[src/rtl/ysyx_22040237_wb_ctrl_pkg.sv]
// ysyx_22040237_wb_ctrl_pkg: shared widths, register-file reset value and write-source tag for the write-back block
package ysyx_22040237_wb_ctrl_pkg;
  localparam int XLEN_DEF = 64;
  localparam int REG_AW = 5;
  localparam logic [63:0] REGS_INIT = 64'h0;
  typedef enum logic {SRC_ALU, SRC_FIFO} wb_src_e;
endpackage

[src/rtl/ysyx_22040237_sync_fifo.sv]
// ysyx_22040237_sync_fifo: power-of-2 synchronous fifo; push/pop/din in, dout (head, combinational), full, empty, cnt out
module ysyx_22040237_sync_fifo #(
  parameter int W = 8,
  parameter int DEPTH = 4
) (
  input  logic                     clk,
  input  logic                     rst,
  input  logic                     push,
  input  logic                     pop,
  input  logic [W-1:0]             din,
  output logic [W-1:0]             dout,
  output logic                     full,
  output logic                     empty,
  output logic [$clog2(DEPTH):0]   cnt
);
  localparam int AW = $clog2(DEPTH);
  logic [W-1:0] mem_q [DEPTH];
  logic [AW-1:0] wp_q, rp_q;
  logic [AW:0] cnt_q;
  logic do_push, do_pop;
  assign do_push = push && !full;
  assign do_pop = pop && !empty;
  assign full = cnt_q == (AW+1)'(DEPTH);
  assign empty = cnt_q == '0;
  assign cnt = cnt_q;
  assign dout = mem_q[rp_q];
  always_ff @(posedge clk)
    if (do_push) mem_q[wp_q] <= din;
  always_ff @(posedge clk) begin
    if (rst) begin
      wp_q <= '0;
      rp_q <= '0;
      cnt_q <= '0;
    end else begin
      if (do_push) wp_q <= wp_q + 1'b1;
      if (do_pop) rp_q <= rp_q + 1'b1;
      cnt_q <= cnt_q + {{AW{1'b0}}, do_push} - {{AW{1'b0}}, do_pop};
    end
  end
endmodule

[src/rtl/ysyx_22040237_wb_ctrl.sv]
// ysyx_22040237_wb_ctrl: write-back arbiter (ALU first, buffered long-latency results next) with pending-register hazard tracking; ports: iss_*, alu_*, ll_* in / ll_ready out, reg_wr_en/wr_addr/wr_data out, reg1/reg2_rd_addr in, raw/waw_hazard out, fifo_cnt out
module ysyx_22040237_wb_ctrl
  import ysyx_22040237_wb_ctrl_pkg::*;
#(
  parameter int FIFO_DEPTH = 4,
  parameter int XLEN = XLEN_DEF
) (
  input  logic                         clk,
  input  logic                         rst,
  input  logic                         iss_valid,
  input  logic [REG_AW-1:0]            iss_rd,
  input  logic                         alu_valid,
  input  logic [REG_AW-1:0]            alu_rd,
  input  logic [XLEN-1:0]              alu_data,
  input  logic                         ll_valid,
  output logic                         ll_ready,
  input  logic [REG_AW-1:0]            ll_rd,
  input  logic [XLEN-1:0]              ll_data,
  output logic                         reg_wr_en,
  output logic [REG_AW-1:0]            wr_addr,
  output logic [XLEN-1:0]              wr_data,
  input  logic [REG_AW-1:0]            reg1_rd_addr,
  input  logic [REG_AW-1:0]            reg2_rd_addr,
  output logic                         raw_hazard,
  output logic                         waw_hazard,
  output logic [$clog2(FIFO_DEPTH):0]  fifo_cnt
);
  localparam int EW = REG_AW + XLEN;
  logic push, pop, full, empty, alu_win;
  logic [EW-1:0] head;
  logic [31:0] pend_q, pend_d;
  logic wr_en_q, wr_en_d;
  wb_src_e src_q, src_d;
  logic [REG_AW-1:0] addr_q, addr_d;
  logic [XLEN-1:0] data_q, data_d;
  ysyx_22040237_sync_fifo #(.W(EW), .DEPTH(FIFO_DEPTH)) u_fifo (
    .clk(clk), .rst(rst), .push(push), .pop(pop), .din({ll_rd, ll_data}),
    .dout(head), .full(full), .empty(empty), .cnt(fifo_cnt)
  );
  assign ll_ready = !full;
  assign reg_wr_en = wr_en_q;
  assign wr_addr = addr_q;
  assign wr_data = data_q;
  assign raw_hazard = (pend_q[reg1_rd_addr] && reg1_rd_addr != '0) || (pend_q[reg2_rd_addr] && reg2_rd_addr != '0);
  assign waw_hazard = iss_valid && iss_rd != '0 && pend_q[iss_rd];
  always_comb begin
    alu_win = alu_valid && alu_rd != '0;
    pop = !alu_win && !empty;
    push = ll_valid && !full && ll_rd != '0;
    wr_en_d = alu_win || pop;
    src_d = alu_win ? SRC_ALU : SRC_FIFO;
    addr_d = alu_win ? alu_rd : head[EW-1 -: REG_AW];
    data_d = alu_win ? alu_data : head[XLEN-1:0];
    pend_d = pend_q;
    // the clear lands only once the data has been on the write port, and an issue to the same register overrides it
    if (wr_en_q && src_q == SRC_FIFO) pend_d[addr_q] = 1'b0;
    if (iss_valid && iss_rd != '0) pend_d[iss_rd] = 1'b1;
  end
  always_ff @(posedge clk) begin
    if (rst) begin
      wr_en_q <= 1'b0;
      src_q <= SRC_ALU;
      addr_q <= '0;
      data_q <= REGS_INIT[XLEN-1:0];
      pend_q <= '0;
    end else begin
      wr_en_q <= wr_en_d;
      pend_q <= pend_d;
      if (wr_en_d) begin
        src_q <= src_d;
        addr_q <= addr_d;
        data_q <= data_d;
      end
    end
  end
endmodule

[config.mk]
export PLATFORM = asap7
export DESIGN_NAME = ysyx_22040237_wb_ctrl
export DESIGN_NICKNAME = d
export VERILOG_FILES = /design/src/rtl/ysyx_22040237_wb_ctrl_pkg.sv /design/src/rtl/ysyx_22040237_sync_fifo.sv /design/src/rtl/ysyx_22040237_wb_ctrl.sv
export SDC_FILE = /design/constraint.sdc
export NUM_CORES = 1
export LEC_CHECK = 0
export BUFFER_PORTS_ARGS = -buffer_cell BUFx2_ASAP7_75t_R
export CAP_MARGIN = 20
export CORE_MARGIN = 2
export CORE_UTILIZATION = 39
export CORNER = TC
export DETAILED_ROUTE_END_ITERATION = 7
export MAX_ROUTING_LAYER = M5
export SLEW_MARGIN = 30
export SYNTH_ARGS = -nofsm -noshare
export SYNTH_HDL_FRONTEND = slang
export SYNTH_SLANG_ARGS = --single-unit
[constraint.sdc]
# times in ps, capacitances in fF
create_clock -name clk -period 480 [get_ports clk]
set_input_delay 96 -clock clk [delete_from_list [all_inputs] [get_ports clk]]
set_output_delay 96 -clock clk [all_outputs]
set_load 2 [all_outputs]
# [After elaboration in Yosys (flattened, before gate mapping)]
# Memories as Yosys holds them, arrays and structs flattened. A register that Yosys moved wholly into a read port is not among the register bits.
# Cells that the tools add are included.
[word_totals] output_inout_bits=76 ram_bits=276 input_bits=158 regBits=110 mem_count=1 word_cells=66
[mem_list] memory="u_fifo.mem_q" words=4 width=69 read_ports=1 rd_clocked_by_memory_dff=1 wr=1 line="ysyx_22040237_sync_fifo.sv:17" rtl="logic [W-1:0] mem_q [DEPTH];"
[op_classes] n_eq_ne=1 n_reduce_logical=24 addsub=4 mux=19 bitwise=3 n_lt_le_gt_ge=6
[op_table] op="32-bit two-way mux" count=2
[op_table] op="64-bit two-way mux" count=1
[op_table] op="32-bit bitwise AND" count=1
[op_table] op="32-bit inverter" count=1
[op_table] op="32-bit OR" count=1
[op_table] op="5-bit nonzero test" count=5
[op_table] op="5-bit by 6-bit < comparator with 1-bit output (second input constant)" count=4
[op_table] op="1-bit binary-select mux with 5-bit select" count=3
[op_table] op="1-bit logical AND" count=13
[op_table] op="1-bit demux with 5-bit select" count=2
[op_table] op="5-bit by 1-bit >= comparator with 1-bit output (second input constant)" count=2
[op_table] op="1-bit two-way mux" count=8
[op_table] op="5-bit two-way mux" count=1
[op_table] op="2-bit by 1-bit adder with 2-bit output (second input constant)" count=2
[op_table] op="2-bit two-way mux" count=2
[op_table] op="3-bit by 1-bit adder with 3-bit output" count=1
[op_table] op="3-bit == test (second input constant)" count=1
[op_table] op="1-bit zero test" count=3
[op_table] op="3-bit zero test" count=1
[op_table] op="3-bit by 1-bit subtractor with 3-bit output" count=1
[op_table] op="1-bit logical OR" count=2

# [Logic depth before layout (Yosys ltp)]
# Gate-level depths: netlist (run 1).
[depth] depth_word=9 ltp_mapped=10 ltp_nobuf=9

# [Hierarchy]
# From an unflattened synthesis (run 1), not the netlist that was laid out.
[unflattened] hier_cells=2313 area_unflattened_um2=281.321
[modules_own_cells] mod="ysyx_22040237_sync_fifo" seq_area_each_um2=83.106 n_inst=1 cells_per_inst=1488 area_each_um2=189.744
[modules_own_cells] mod="ysyx_22040237_wb_ctrl" seq_area_each_um2=30.035 n_inst=1 cells_per_inst=825 area_each_um2=91.577

# [Worst setup path after synthesis (run 1)]
# No wires, ideal clock.
[synth_timing] path_type="in2out" start="input port reg2_rd_addr[0]" end="output port raw_hazard" arrival_time_ps=305.5 stages=7 path_slack_ps=78.5 n_path_buf=2 t_required_ps=384.0 path_cell_list="BUFx4f -> BUFx6f -> OA211x2 -> OA21x2 -> OA211x2 -> OR4x1 -> OR4x1"
[synth_via] elab_chain_cells=4 elab_cells_between_ends=5 cone_classes="mux: 2; reduce/logical: 3"
[synth_lines] element="start, declared" line="ysyx_22040237_wb_ctrl.sv:23" rtl="input logic [REG_AW-1:0] reg2_rd_addr,"
[synth_lines] element="1-bit binary-select mux with 5-bit select" line="ysyx_22040237_wb_ctrl.sv:44" rtl="assign raw_hazard = (pend_q[reg1_rd_addr] && reg1_rd_addr != '0) || (pend_q[reg2_rd_addr] && reg2_rd_addr != ' ..."
[synth_lines] element="1-bit two-way mux (implied by the code)" line="ysyx_22040237_wb_ctrl.sv:44"
[synth_lines] element="1-bit logical AND (*)" line="ysyx_22040237_wb_ctrl.sv:44"
[synth_lines] element="1-bit logical OR (*)" line="ysyx_22040237_wb_ctrl.sv:44"
[synth_lines] element="end, declared" line="ysyx_22040237_wb_ctrl.sv:24" rtl="output logic raw_hazard,"
# Every way passes the cells marked *; elsewhere a longest branch is shown, timed or not. The select of a mux whose other input is x is not followed.

# [Worst setup path after layout (run 1)]
[layout_timing] start="register pend_q[3]" end="output port raw_hazard"
[layout_via] elab_chain_cells=4 elab_cells_between_ends=7 cone_classes="mux: 4; reduce/logical: 3"
[layout_lines] element="start, declared" line="ysyx_22040237_wb_ctrl.sv:31" rtl="logic [31:0] pend_q, pend_d;"
[layout_lines] element="start signal, assigned" line="ysyx_22040237_wb_ctrl.sv:68" rtl="pend_q <= pend_d;"
[layout_lines] element="1-bit binary-select mux with 5-bit select" line="ysyx_22040237_wb_ctrl.sv:44"
[layout_lines] element="1-bit two-way mux (implied by the code)" line="ysyx_22040237_wb_ctrl.sv:44"
[layout_lines] element="1-bit logical AND" line="ysyx_22040237_wb_ctrl.sv:44"
[layout_lines] element="1-bit logical OR (*)" line="ysyx_22040237_wb_ctrl.sv:44"
# Marked as above.

==> impl_metrics.py, run 1 <==
metrics = {
    "status": {
        "status": "finished clean",
    },
    "clock_tree": {
        "h-tree-depth": 1,
        "clkLatencyLatePin_ps": 95,
        "cts_tree": "built",
        "clkTransAtPathRegs_ps": 16,
        "post_cts.repair.setup_buffers": 0,
        "clockBufferDepth": 3,
        "clock-sinks": 388,
        "numCtsBuffers": 23,
        "clockRootBuffer": "BUFx8",
    },
    "timing": {
        "skew_ps": 10.1,
        "finalSetupTns_ps": 0,
        "hold_viol": 0,
        "slew_violations": 0,
        "slew_headroom_pct": 35.9,
        "max_freq_mhz": 2140,
        "period_minus_slack_ps": 467,
        "setup_viol": 0,
        "post-route-period-util_pct": 97.3,
        "setup_ws_ps": 12.7,
        "worst_slew_pin_slew_ps": 205,
        "rsz0062_at_grt": "false",
        "hold_slack_ps": 25.1,
    },
    "yosys": {
        "syn_area_per_cell_um2": 0.124,
        "yosysUniqueCellTypes": 32,
        "synth.area.top_cells": "DFFHQNx1, NOR2x1, AO21x2, NAND2x1, OA211x2",
        "syn-instance-count": 2271,
        "syn-cell-area_um2": 282,
        "yosysWarningCount": 1,
        "synth.top_cell.area_share_pct": 40.1,
        "synth-seq-cells": 388,
        "yosysSeqAreaShare_pct": 40.1,
        "syn-num-nets": 2430,
        "yosysTopAreaCell": "DFFHQNx1",
    },
    "global_routing": {
        "grt-ovfl-total": 0,
        "grt_start_max_net_pins": 143,
        "grt_usage_pct": 10.0,
        "grt_pass1_vias": 17600,
        "grt_pass1_wl_um": 9640,
    },
    "detailed_routing": {
        "via_count": 18800,
        "drc": 0,
        "drt-m2-wl_um": 2750,
        "drtIter0Drc": 429,
        "ant_nets": 0,
        "via_per_inst": 7.02,
        "drt_first_pass_iters": 4,
        "drt-wirelength-per-cell_um": 2.39,
        "route.m4.wl_um": 467,
        "finalWirelength_um": 6390,
        "route.m3.wl_um": 2830,
    },
    "floorplanning": {
        "die_area_um2": 956,
        "die_w_um": 30.9,
        "ios": 234,
        "design.core.area_um2": 717,
        "fp.dieH_um": 30.9,
        "initial_core_util_pct": 39.4,
        "rows": 99,
    },
    "power": {
        "power_mw": 4.69,
        "power_frac_comb_pct": 41.2,
        "ir_drop_mv": 6.61,
        "power.density_nw_per_um2": 15500,
        "switchingPower_mw": 1.48,
        "swShare_pct": 31.6,
        "p_int_mw": 3.20,
        "clkPwrFrac_pct": 16.0,
        "p_leak_nw": 253,
        "pwr-share-seq_pct": 42.8,
    },
    "setup_path": {
        "end_kind": "primary output",
        "crit_fanout": 4,
        "arrival_ps": 371,
        "critical_path_class": "reg2out",
        "r2r_start": "u_fifo.cnt[1]$_SDFF_PP0_",
        "crit_start": "pend_q[3]$_SDFF_PP0_",
        "crit_required_ps": 384,
        "critPathLaunchType": "register",
    },
    "hold_path": {
        "hp-start": "ll_data[22]",
        "hold_path.class": "in2reg",
    },
    "placement": {
        "dp.final_hpwl_um": 4320,
        "post-place-ws_ps": 30.7,
        "dp_cells": 2634,
        "io_buffer_count": 233,
        "gp_congestion": 0.600,
    },
    "final_layout": {
        "n_fill_cell": 3688,
        "syn_to_final_growth_pct": 7.27,
        "nets": 2570,
        "final_common_cell": "DFFHQNx1",
        "fin_cells": 2675,
        "drive_gt1_share_pct": 35.4,
        "antenna_cells": 0,
        "layout_common_cells": "DFFHQNx1, NOR2x1, NAND2x1",
    },
    "run": {
        "drv_cap": 0,
    },
}
-- through the flow --
step | util (%) | area (um2)
after floorplan | - | 282
after global placement | 40.9 | 293
after detailed placement | 40.9 | 293
after CTS | 42.2 | 303
after global routing | 42.2 | 303
final | 42.2 | 303
-- flip-flops by register name, indices dropped and copies added, names as in the netlist, named ones only --
| register | count |
|---|---|
| wr_data | 64 |
| wr_addr | 5 |
| src_q | 1 |
| reg_wr_en | 1 |
| u_fifo.cnt | 3 |
| u_fifo.mem_q | 276 |
| u_fifo.wp_q | 2 |
| pend_q | 32 |
| u_fifo.rp_q | 2 |
-- cell families after synthesis --
group | share of synthesized area, %
buffers and inverters | 10.5
adders and majority gates | 0.0723
and+or+nand+nor | 26.6
DFF | 40.1
xor gates and xnor gates | 0.284
AOI/OAI and AO/OA | 22.4
-- final timing paths --
path                                        end  slack, ps  cells after the start
setup / recovery                     raw_hazard         13                      7
hold / removal    u_fifo.mem_q[1][22]$_DFFE_PP_         25                      2
setup reg to reg  u_fifo.mem_q[2][51]$_DFFE_PP_        110                      7
hold reg to reg            pend_q[0]$_SDFF_PP0_         55                      1
-- power by group through the flow --
stage	combinational, mW	clock [mW]	sequential (mW)
detailed placement	1.93	0	2.04
CTS	1.94	0.763	2.01
floorplan	1.75	0	2.01
finish	1.93	0.750	2.01
global route	2.04	0.790	2.03
global placement	1.92	0	2.04
-- metal layers --
metal / vias up / share of wire (%) / track usage (%)
M7: - / 0 / -
M6: 0 / 0 / -
M5: 0 / 5.4 / 2.69
M4: 186 / 7.3 / 2.03
M3: 784 / 44 / 14.5
M2: 10100 / 43 / 18.5
M1: 7714 / - / -
-- cells in the mapped netlist, drive strengths merged --
| library cell | number |
|---|---|
| DFFHQN | 388 |
| BUF | 162 |
| AO32 | 1 |
| FA | 1 |
| NAND2 | 253 |
| XOR2 | 2 |
| NOR2 | 316 |
| AOI21 | 3 |
| OAI21 | 6 |
| AO21 | 374 |
| OR4 | 5 |
| AOI211 | 2 |
| OR3 | 100 |
| OAI22 | 2 |
| XNOR2 | 3 |
| AND3 | 93 |
| OA21 | 42 |
| AND2 | 78 |
| AND5 | 3 |
| AND4 | 2 |
| OR5 | 2 |
| AOI22 | 1 |
| OA211 | 181 |
| INV | 251 |
-- final cells by class --
type | count | area (um2) | area share [%]
sequential | 388 | 113 | 37.4
multi-input combinational | 1470 | 140 | 46.1
tap | 248 | 7.23 | 2.39
timing repair buffer | 277 | 22.3 | 7.36
clock inverter | 6 | 0.539 | 0.178
clock buffer | 35 | 9.14 | 3.02
inverter | 251 | 11.0 | 3.64
-- worst max-delay path, cell delays in order (launching register included) --
cell and delay [ps]:
DFFHQNx1 76, NAND2x1 14, OA211x2 39, OR3x1 29
AND5x1 25, OR4x1 39, OR4x1 34, BUFx2 23
-- timing repair --
action | CTS | global route
hold buffers | 0 | 0
gates resized for setup | 0 | 3
endpoints found under the setup margin | 0 | 1
endpoints found under the hold margin | 0 | 0
No activity file was read; power rests on OpenSTA's default activity.
==> inputs of run 2 (changes only) <==
--- a/config.mk
+++ b/config.mk
@@ -5,14 +5,17 @@
 export SDC_FILE = /design/constraint.sdc
 export NUM_CORES = 1
 export LEC_CHECK = 0
+export ABC_AREA = 1
 export BUFFER_PORTS_ARGS = -buffer_cell BUFx2_ASAP7_75t_R
 export CAP_MARGIN = 20
 export CORE_MARGIN = 2
-export CORE_UTILIZATION = 39
+export CORE_UTILIZATION = 55
 export CORNER = TC
 export DETAILED_ROUTE_END_ITERATION = 7
 export MAX_ROUTING_LAYER = M5
+export PLACE_DENSITY = 0.76
 export SLEW_MARGIN = 30
 export SYNTH_ARGS = -nofsm -noshare
 export SYNTH_HDL_FRONTEND = slang
 export SYNTH_SLANG_ARGS = --single-unit
+export TNS_END_PERCENT = 10
==> run 2 against run 1 <==
  * Area after synthesis up 14%
  * Critical endpoint is now waw_hazard
  * Total power increased by 0.12%
  * Largest cell class unchanged
  * Sequential power is 3% lower
  * Cell area is 13% higher
  * Largest power group is now combinational logic
  * Final cell count increased by 12%
==> impl_metrics.py, run 2 <==
metrics = {
    "power": {
        "ir_drop_mv": 6.07,
        "power.density_nw_per_um2": 13700,
        "p_leak_nw": 262,
    },
    "yosys": {
        "syn-instance-count": 2702,
        "async_reset_ff_share_pct": 0,
        "yosysMostFrequentCell": "NOR2x1",
        "synth-seq-cells": 388,
        "syn-num-nets": 2861,
        "syn_area_per_cell_um2": 0.119,
        "synth.area.top_cells": "DFFHQNx1, NOR2x1, AOI21x1, AO21x1, INVx1",
        "ys.flop_type": "DFFHQNx1",
        "yosysWarningCount": 1,
        "synthTopCellsByCount": "NOR2x1, INVx1, DFFHQNx1",
        "yosysTopAreaCell": "DFFHQNx1",
        "yosysUniqueCellTypes": 26,
        "synth.top_cell.area_share_pct": 35.2,
        "syn-cell-area_um2": 322,
        "yosysSeqAreaShare_pct": 35.2,
    },
    "floorplanning": {
        "fp.dieH_um": 28.2,
        "design.core.area_um2": 572,
        "rows": 88,
        "die_w_um": 28.2,
        "die_area_um2": 794,
        "ios": 234,
        "initial_core_util_pct": 56.2,
    },
    "setup_path": {
        "crit_chain": "BUFx2 > INVx1 > NAND2x1 > OAI22x1 > OAI21x1 > NAND2x1 > NOR2x1 > AOI21x1 > BUFx2",
        "crit_required_ps": 384,
        "crit_family": "simple AND/OR/NAND/NOR gates",
        "path_buf_inv": 3,
        "slowest_delay_ps": 66,
        "arrival_ps": 322,
        "critPathLaunchType": "input port",
        "slowest_stage": "NAND2x1",
        "reg2reg_depth": 7,
        "critical_path_class": "in2out",
        "cp_num_cells": 9,
        "end_kind": "primary output",
        "crit_fanout": 9,
    },
    "placement": {
        "post-place-ws_ps": 58.6,
        "dp.final_hpwl_um": 4890,
        "io_buffer_count": 233,
        "placed_area_um2": 333,
        "gp_congestion": 0.619,
    },
    "final_layout": {
        "largest_reg_flops": 276,
        "n_fill_cell": 3015,
        "finalInstanceArea_um2": 342,
        "layout_common_cells": "NOR2x1, INVx1, DFFHQNx1",
        "syn_to_final_growth_pct": 6.31,
        "final_common_cell": "NOR2x1",
        "antenna_cells": 0,
        "drive_gt1_share_pct": 13.4,
        "largest_register": "u_fifo.mem_q",
        "post-route-util_pct": 59.7,
        "nets": 2957,
    },
    "clock_tree": {
        "clkLatencyLatePin_ps": 94,
        "numCtsBuffers": 22,
        "clkTransAtPathRegs_ps": 18,
        "post_cts.repair.setup_buffers": 0,
        "h-tree-depth": 1,
        "postCtsHoldBufs": 0,
        "post_cts_resized": 0,
        "clockRootBuffer": "BUFx8",
        "cts_tree": "built",
        "clockBufferDepth": 3,
        "clock-sinks": 388,
    },
    "detailed_routing": {
        "drtIter0Drc": 401,
        "drc": 0,
        "ant_nets": 0,
        "via_per_inst": 7.60,
        "drt-wirelength-per-cell_um": 2.46,
        "via_count": 22700,
        "finalWirelength_um": 7370,
        "drt_first_pass_iters": 4,
    },
    "timing": {
        "hold_slack_ps": 24.8,
        "setup_ws_ps": 62.4,
        "period_minus_slack_ps": 418,
        "rsz0062_at_grt": "false",
        "skew_ps": 10.9,
        "slew_headroom_pct": 34.3,
        "max_freq_mhz": 2390,
        "hold_viol": 0,
        "slew_violations": 0,
        "setup_viol": 0,
        "worst_slew_pin_slew_ps": 210,
        "post-route-period-util_pct": 87.0,
        "finalSetupTns_ps": 0,
    },
    "status": {
        "status": "finished clean",
    },
    "global_routing": {
        "grt-ovfl-total": 0,
        "grt_start_max_net_pins": 105,
        "grt_pass1_wl_um": 11400,
        "grt_pass1_vias": 21200,
        "grt_usage_pct": 14.2,
    },
    "hold_path": {
        "hold_depth": 3,
        "hold_path.class": "in2reg",
    },
    "run": {
        "drv_cap": 0,
    },
}
run 2: cell count changes after synthesis, moves of 155 or more:
cell	change
AO21x1	+169
AO21x2	-220
AOI21x1	+330
INVx1	+155
NOR2x1	+230
OA211x2	-179
run 2: cell type report:
type                    instances  area [um2]  share of cell area (%)
flip-flops and latches        388         113                    33.1
well taps                     176        5.13                    1.50
multi-input cells            1707         175                    51.2
inverters                     406        18.0                    5.27
repair buffers                273        21.7                    6.36
clock inverters                 4       0.292                  0.0853
clock buffers                  34        8.54                    2.50
run 2: stage by stage:
step,total power [mW],instances
global route,4.86,2988
global placement,3.98,2950
CTS,4.71,2988
detailed placement,4.02,2950
finish,4.69,2988
floorplan,3.74,2702
run 2: worst paths after layout:
check,slack [ps],start,to
max,62,iss_rd[1],waw_hazard
min,25,alu_data[15],wr_data[15]$_SDFFE_PP0P_
max reg2reg,106,u_fifo.cnt[1]$_SDFF_PP0_,u_fifo.mem_q[1][32]$_DFFE_PP_
min reg2reg,53,wr_data[22]$_SDFFE_PP0P_,wr_data[22]$_SDFFE_PP0P_
run 2: cell families after synthesis:
kind of cell,share of synthesized area [%]
simple gates,23.7
buf+inv,10.4
fa+ha+maj,0.0635
compound gates,30.5
xor+xnor,0.150
flops,35.2
run 2: worst min-delay path, cell delays in order:
cell	delay [ps]
BUFx2	16
AOI211x1	13
NOR2x1	9
run 2: layer usage:
metal  GRT usage (%)  routed length (um)  up-vias
M6                 -                   0        0
M2              26.0                2770    12400
M4              3.07                 861      184
M3              21.3                3420     1354
M1                 -                   -     8793
M7                 -                   0        -
M5              2.69                 308        0
run 2: power by group:
part,internal [mW],total (mW),switching (mW)
clock,0.371,0.709,0.337
sequential,1.72,1.94,0.218
combinational,0.796,2.04,1.25
total,2.89,4.69,1.80
==> inputs of run 3 (changes only) <==
--- a/config.mk
+++ b/config.mk
@@ -6,15 +6,16 @@
 export NUM_CORES = 1
 export LEC_CHECK = 0
 export ABC_AREA = 1
-export BUFFER_PORTS_ARGS = -buffer_cell BUFx2_ASAP7_75t_R
 export CAP_MARGIN = 20
 export CORE_MARGIN = 2
 export CORE_UTILIZATION = 55
 export CORNER = TC
 export DETAILED_ROUTE_END_ITERATION = 7
+export DONT_BUFFER_PORTS = 1
+export GPL_ROUTABILITY_DRIVEN = 0
 export MAX_ROUTING_LAYER = M5
-export PLACE_DENSITY = 0.76
-export SLEW_MARGIN = 30
+export PLACE_DENSITY = 0.73
+export SLEW_MARGIN = 10
 export SYNTH_ARGS = -nofsm -noshare
 export SYNTH_HDL_FRONTEND = slang
 export SYNTH_SLANG_ARGS = --single-unit
==> run 3 against run 2 <==
  * Wire length rose by 3.5%
  * Final cell count fell by 5.9%
  * Core utilization fell by 2.1 points
  * Die area did not move
  * Worst setup slack improved by 31 ps
  * First-iteration DRC count rose by 1.0%
  * Non-clock buffer count fell by 175
  * Fmax rose by 8.0%
  * Critical path depth fell by 2
  * Count of clock-buffer cells in the layout fell by 6
  * Largest cell class unchanged
  * Highest routed layer unchanged
==> impl_metrics.py, run 3 (same netlist as run 2, synthesis figures left out) <==
metrics = {
    "timing": {
        "period_minus_slack_ps": 387,
        "post-route-period-util_pct": 80.6,
        "finalSetupTns_ps": 0,
        "rsz0062_at_grt": "false",
        "max_freq_mhz": 2590,
        "hold_slack_ps": 2.84,
        "skew_ps": 9.85,
        "slew_violations": 0,
        "worst_slew_pin_slew_ps": 300,
        "setup_ws_ps": 93.3,
        "hold_viol": 0,
        "slew_headroom_pct": 6.23,
        "setup_viol": 0,
    },
    "global_routing": {
        "grt_start_max_net_pins": 105,
        "grt_pass1_wl_um": 11300,
        "grt-ovfl-total": 0,
        "grt_pass1_vias": 20400,
        "grt_usage_pct": 14.4,
    },
    "placement": {
        "dp.final_hpwl_um": 4750,
        "placed_area_um2": 316,
        "io_buffer_count": 0,
        "post-place-ws_ps": 79.5,
    },
    "setup_path": {
        "crit_start": "u_fifo.cnt[0]$_SDFF_PP0_",
        "end_kind": "register",
        "slowest_delay_ps": 68,
        "worstSetupEndpoint": "u_fifo.mem_q[1][22]$_DFFE_PP_",
        "cp_num_cells": 7,
        "crit_family": "buffers and inverters",
        "crit_fanout": 92,
        "slowest_stage": "DFFHQNx1",
        "critPathLaunchType": "register",
        "reg2reg_slack_ps": 93,
        "r2r_start": "u_fifo.cnt[0]$_SDFF_PP0_",
        "path_buf_inv": 2,
        "reg2reg_depth": 7,
        "arrival_ps": 463,
        "crit_required_ps": 556,
        "reg2reg_to": "u_fifo.mem_q[1][22]$_DFFE_PP_",
        "critical_path_class": "reg2reg",
        "crit_chain": "NAND2x1 > OA21x2 > NAND2x2 > INVx8 > BUFx6f > AOI21x1 > NOR2x1",
    },
    "clock_tree": {
        "cts_tree": "built",
        "clockRootBuffer": "BUFx8",
        "post_cts_resized": 0,
        "clkLatencyLatePin_ps": 95,
        "clock-sinks": 388,
        "h-tree-depth": 1,
        "post_cts.repair.setup_buffers": 0,
        "numCtsBuffers": 22,
        "clkTransAtPathRegs_ps": 20,
        "clockBufferDepth": 3,
    },
    "detailed_routing": {
        "drtIter0Drc": 405,
        "via_count": 22300,
        "drc": 0,
        "drt-wirelength-per-cell_um": 2.71,
        "finalWirelength_um": 7620,
        "drt_first_pass_iters": 4,
        "via_per_inst": 7.93,
        "route.m4.wl_um": 888,
        "drt-m2-wl_um": 2840,
        "ant_nets": 0,
        "route.m3.wl_um": 3600,
    },
    "power": {
        "power.density_nw_per_um2": 14000,
        "p_leak_nw": 251,
        "power_mw": 4.61,
        "ir_drop_mv": 5.04,
    },
    "status": {
        "status": "finished clean",
    },
    "floorplanning": {
        "rows": 88,
        "initial_core_util_pct": 56.2,
        "ios": 234,
        "die_area_um2": 794,
        "design.core.area_um2": 572,
        "die_w_um": 28.2,
        "fp.dieH_um": 28.2,
    },
    "final_layout": {
        "syn_to_final_growth_pct": 2.57,
        "layout_common_cells": "NOR2x1, INVx1, DFFHQNx1",
        "largest_register": "u_fifo.mem_q",
        "largest_reg_flops": 276,
        "final_common_cell": "NOR2x1",
        "antenna_cells": 0,
        "nets": 2782,
        "finalInstanceArea_um2": 330,
        "drive_gt1_share_pct": 7.66,
    },
    "hold_path": {
        "hold_path.class": "in2reg",
        "hold_depth": 2,
    },
    "run": {
        "drv_cap": 0,
    },
}
[run 3: changes by cell type in the layout (fill, tap and decap cells not counted), sizes merged]
cell     previous run  this run
CKINVDC             0         1
INV               410       415
BUF               307       126
[run 3: report_power, final]
part | internal [mW] | switching, mW | leakage, nW | total (mW)
logic | 0.746 | 1.20 | 149 | 1.95
registers | 1.72 | 0.220 | 88.3 | 1.94
clock network | 0.363 | 0.355 | 13.6 | 0.718
[run 3: worst reg2reg max path: cells and delay by family, from the launching register on]
family,cells,stage delay [ps]
buffers and inverters,2,82
and+or+nand+nor,3,69
DFF,1,68
AOI/OAI and AO/OA,2,149
[run 3: what timing repair did]
item | in CTS | in global routing
endpoints found under the setup margin | 0 | 0
endpoints found under the hold margin | 49 | 45
hold buffers | 30 | 30
[run 3: worst min-delay path by stage]
| stage | from | end | slack (ps) |
|---|---|---|---|
| 6_report | ll_data[42] | u_fifo.mem_q[0][42]$_DFFE_PP_ | 3 |
| 5_1_grt | ll_data[37] | u_fifo.mem_q[2][37]$_DFFE_PP_ | -0.2 |
| 4_1_cts | ll_data[50] | u_fifo.mem_q[2][50]$_DFFE_PP_ | 0.03 |
| 3_5_place_dp | wr_data[22]$_SDFFE_PP0P_ | wr_data[22]$_SDFFE_PP0P_ | 53 |
| 3_3_place_gp | wr_data[4]$_SDFFE_PP0P_ | wr_data[4]$_SDFFE_PP0P_ | 53 |
| 2_1_floorplan | wr_data[0]$_SDFFE_PP0P_ | wr_data[0]$_SDFFE_PP0P_ | 51 |
[run 3: layout make-up]
cell class              count  area, um2
clock buffers              28       8.02
clock inverters            10       1.11
fillers                  2998        242
inverters                 406       18.0
multi-input cells        1707        175
flip-flops and latches    388        113
well taps                 176       5.13
repair buffers             98       9.39
[run 3: metal layers]
metal	track usage (%)	share of wire, %	up-vias
M1	-	-	8443
M2	25.6	37	12200
M3	22.0	47	1442
M4	3.32	12	196
M5	2.70	3.8	0
M6	-	0	0
M7	-	0	-
[run 3: through the flow]
step | std cells | utilization (%)
final | 2813 | 57.6
after global routing | 2813 | 57.6
after CTS | 2782 | 57.2
after detailed placement | 2714 | 55.2
after global placement | 2714 | 55.2
after floorplan | 2702 | -
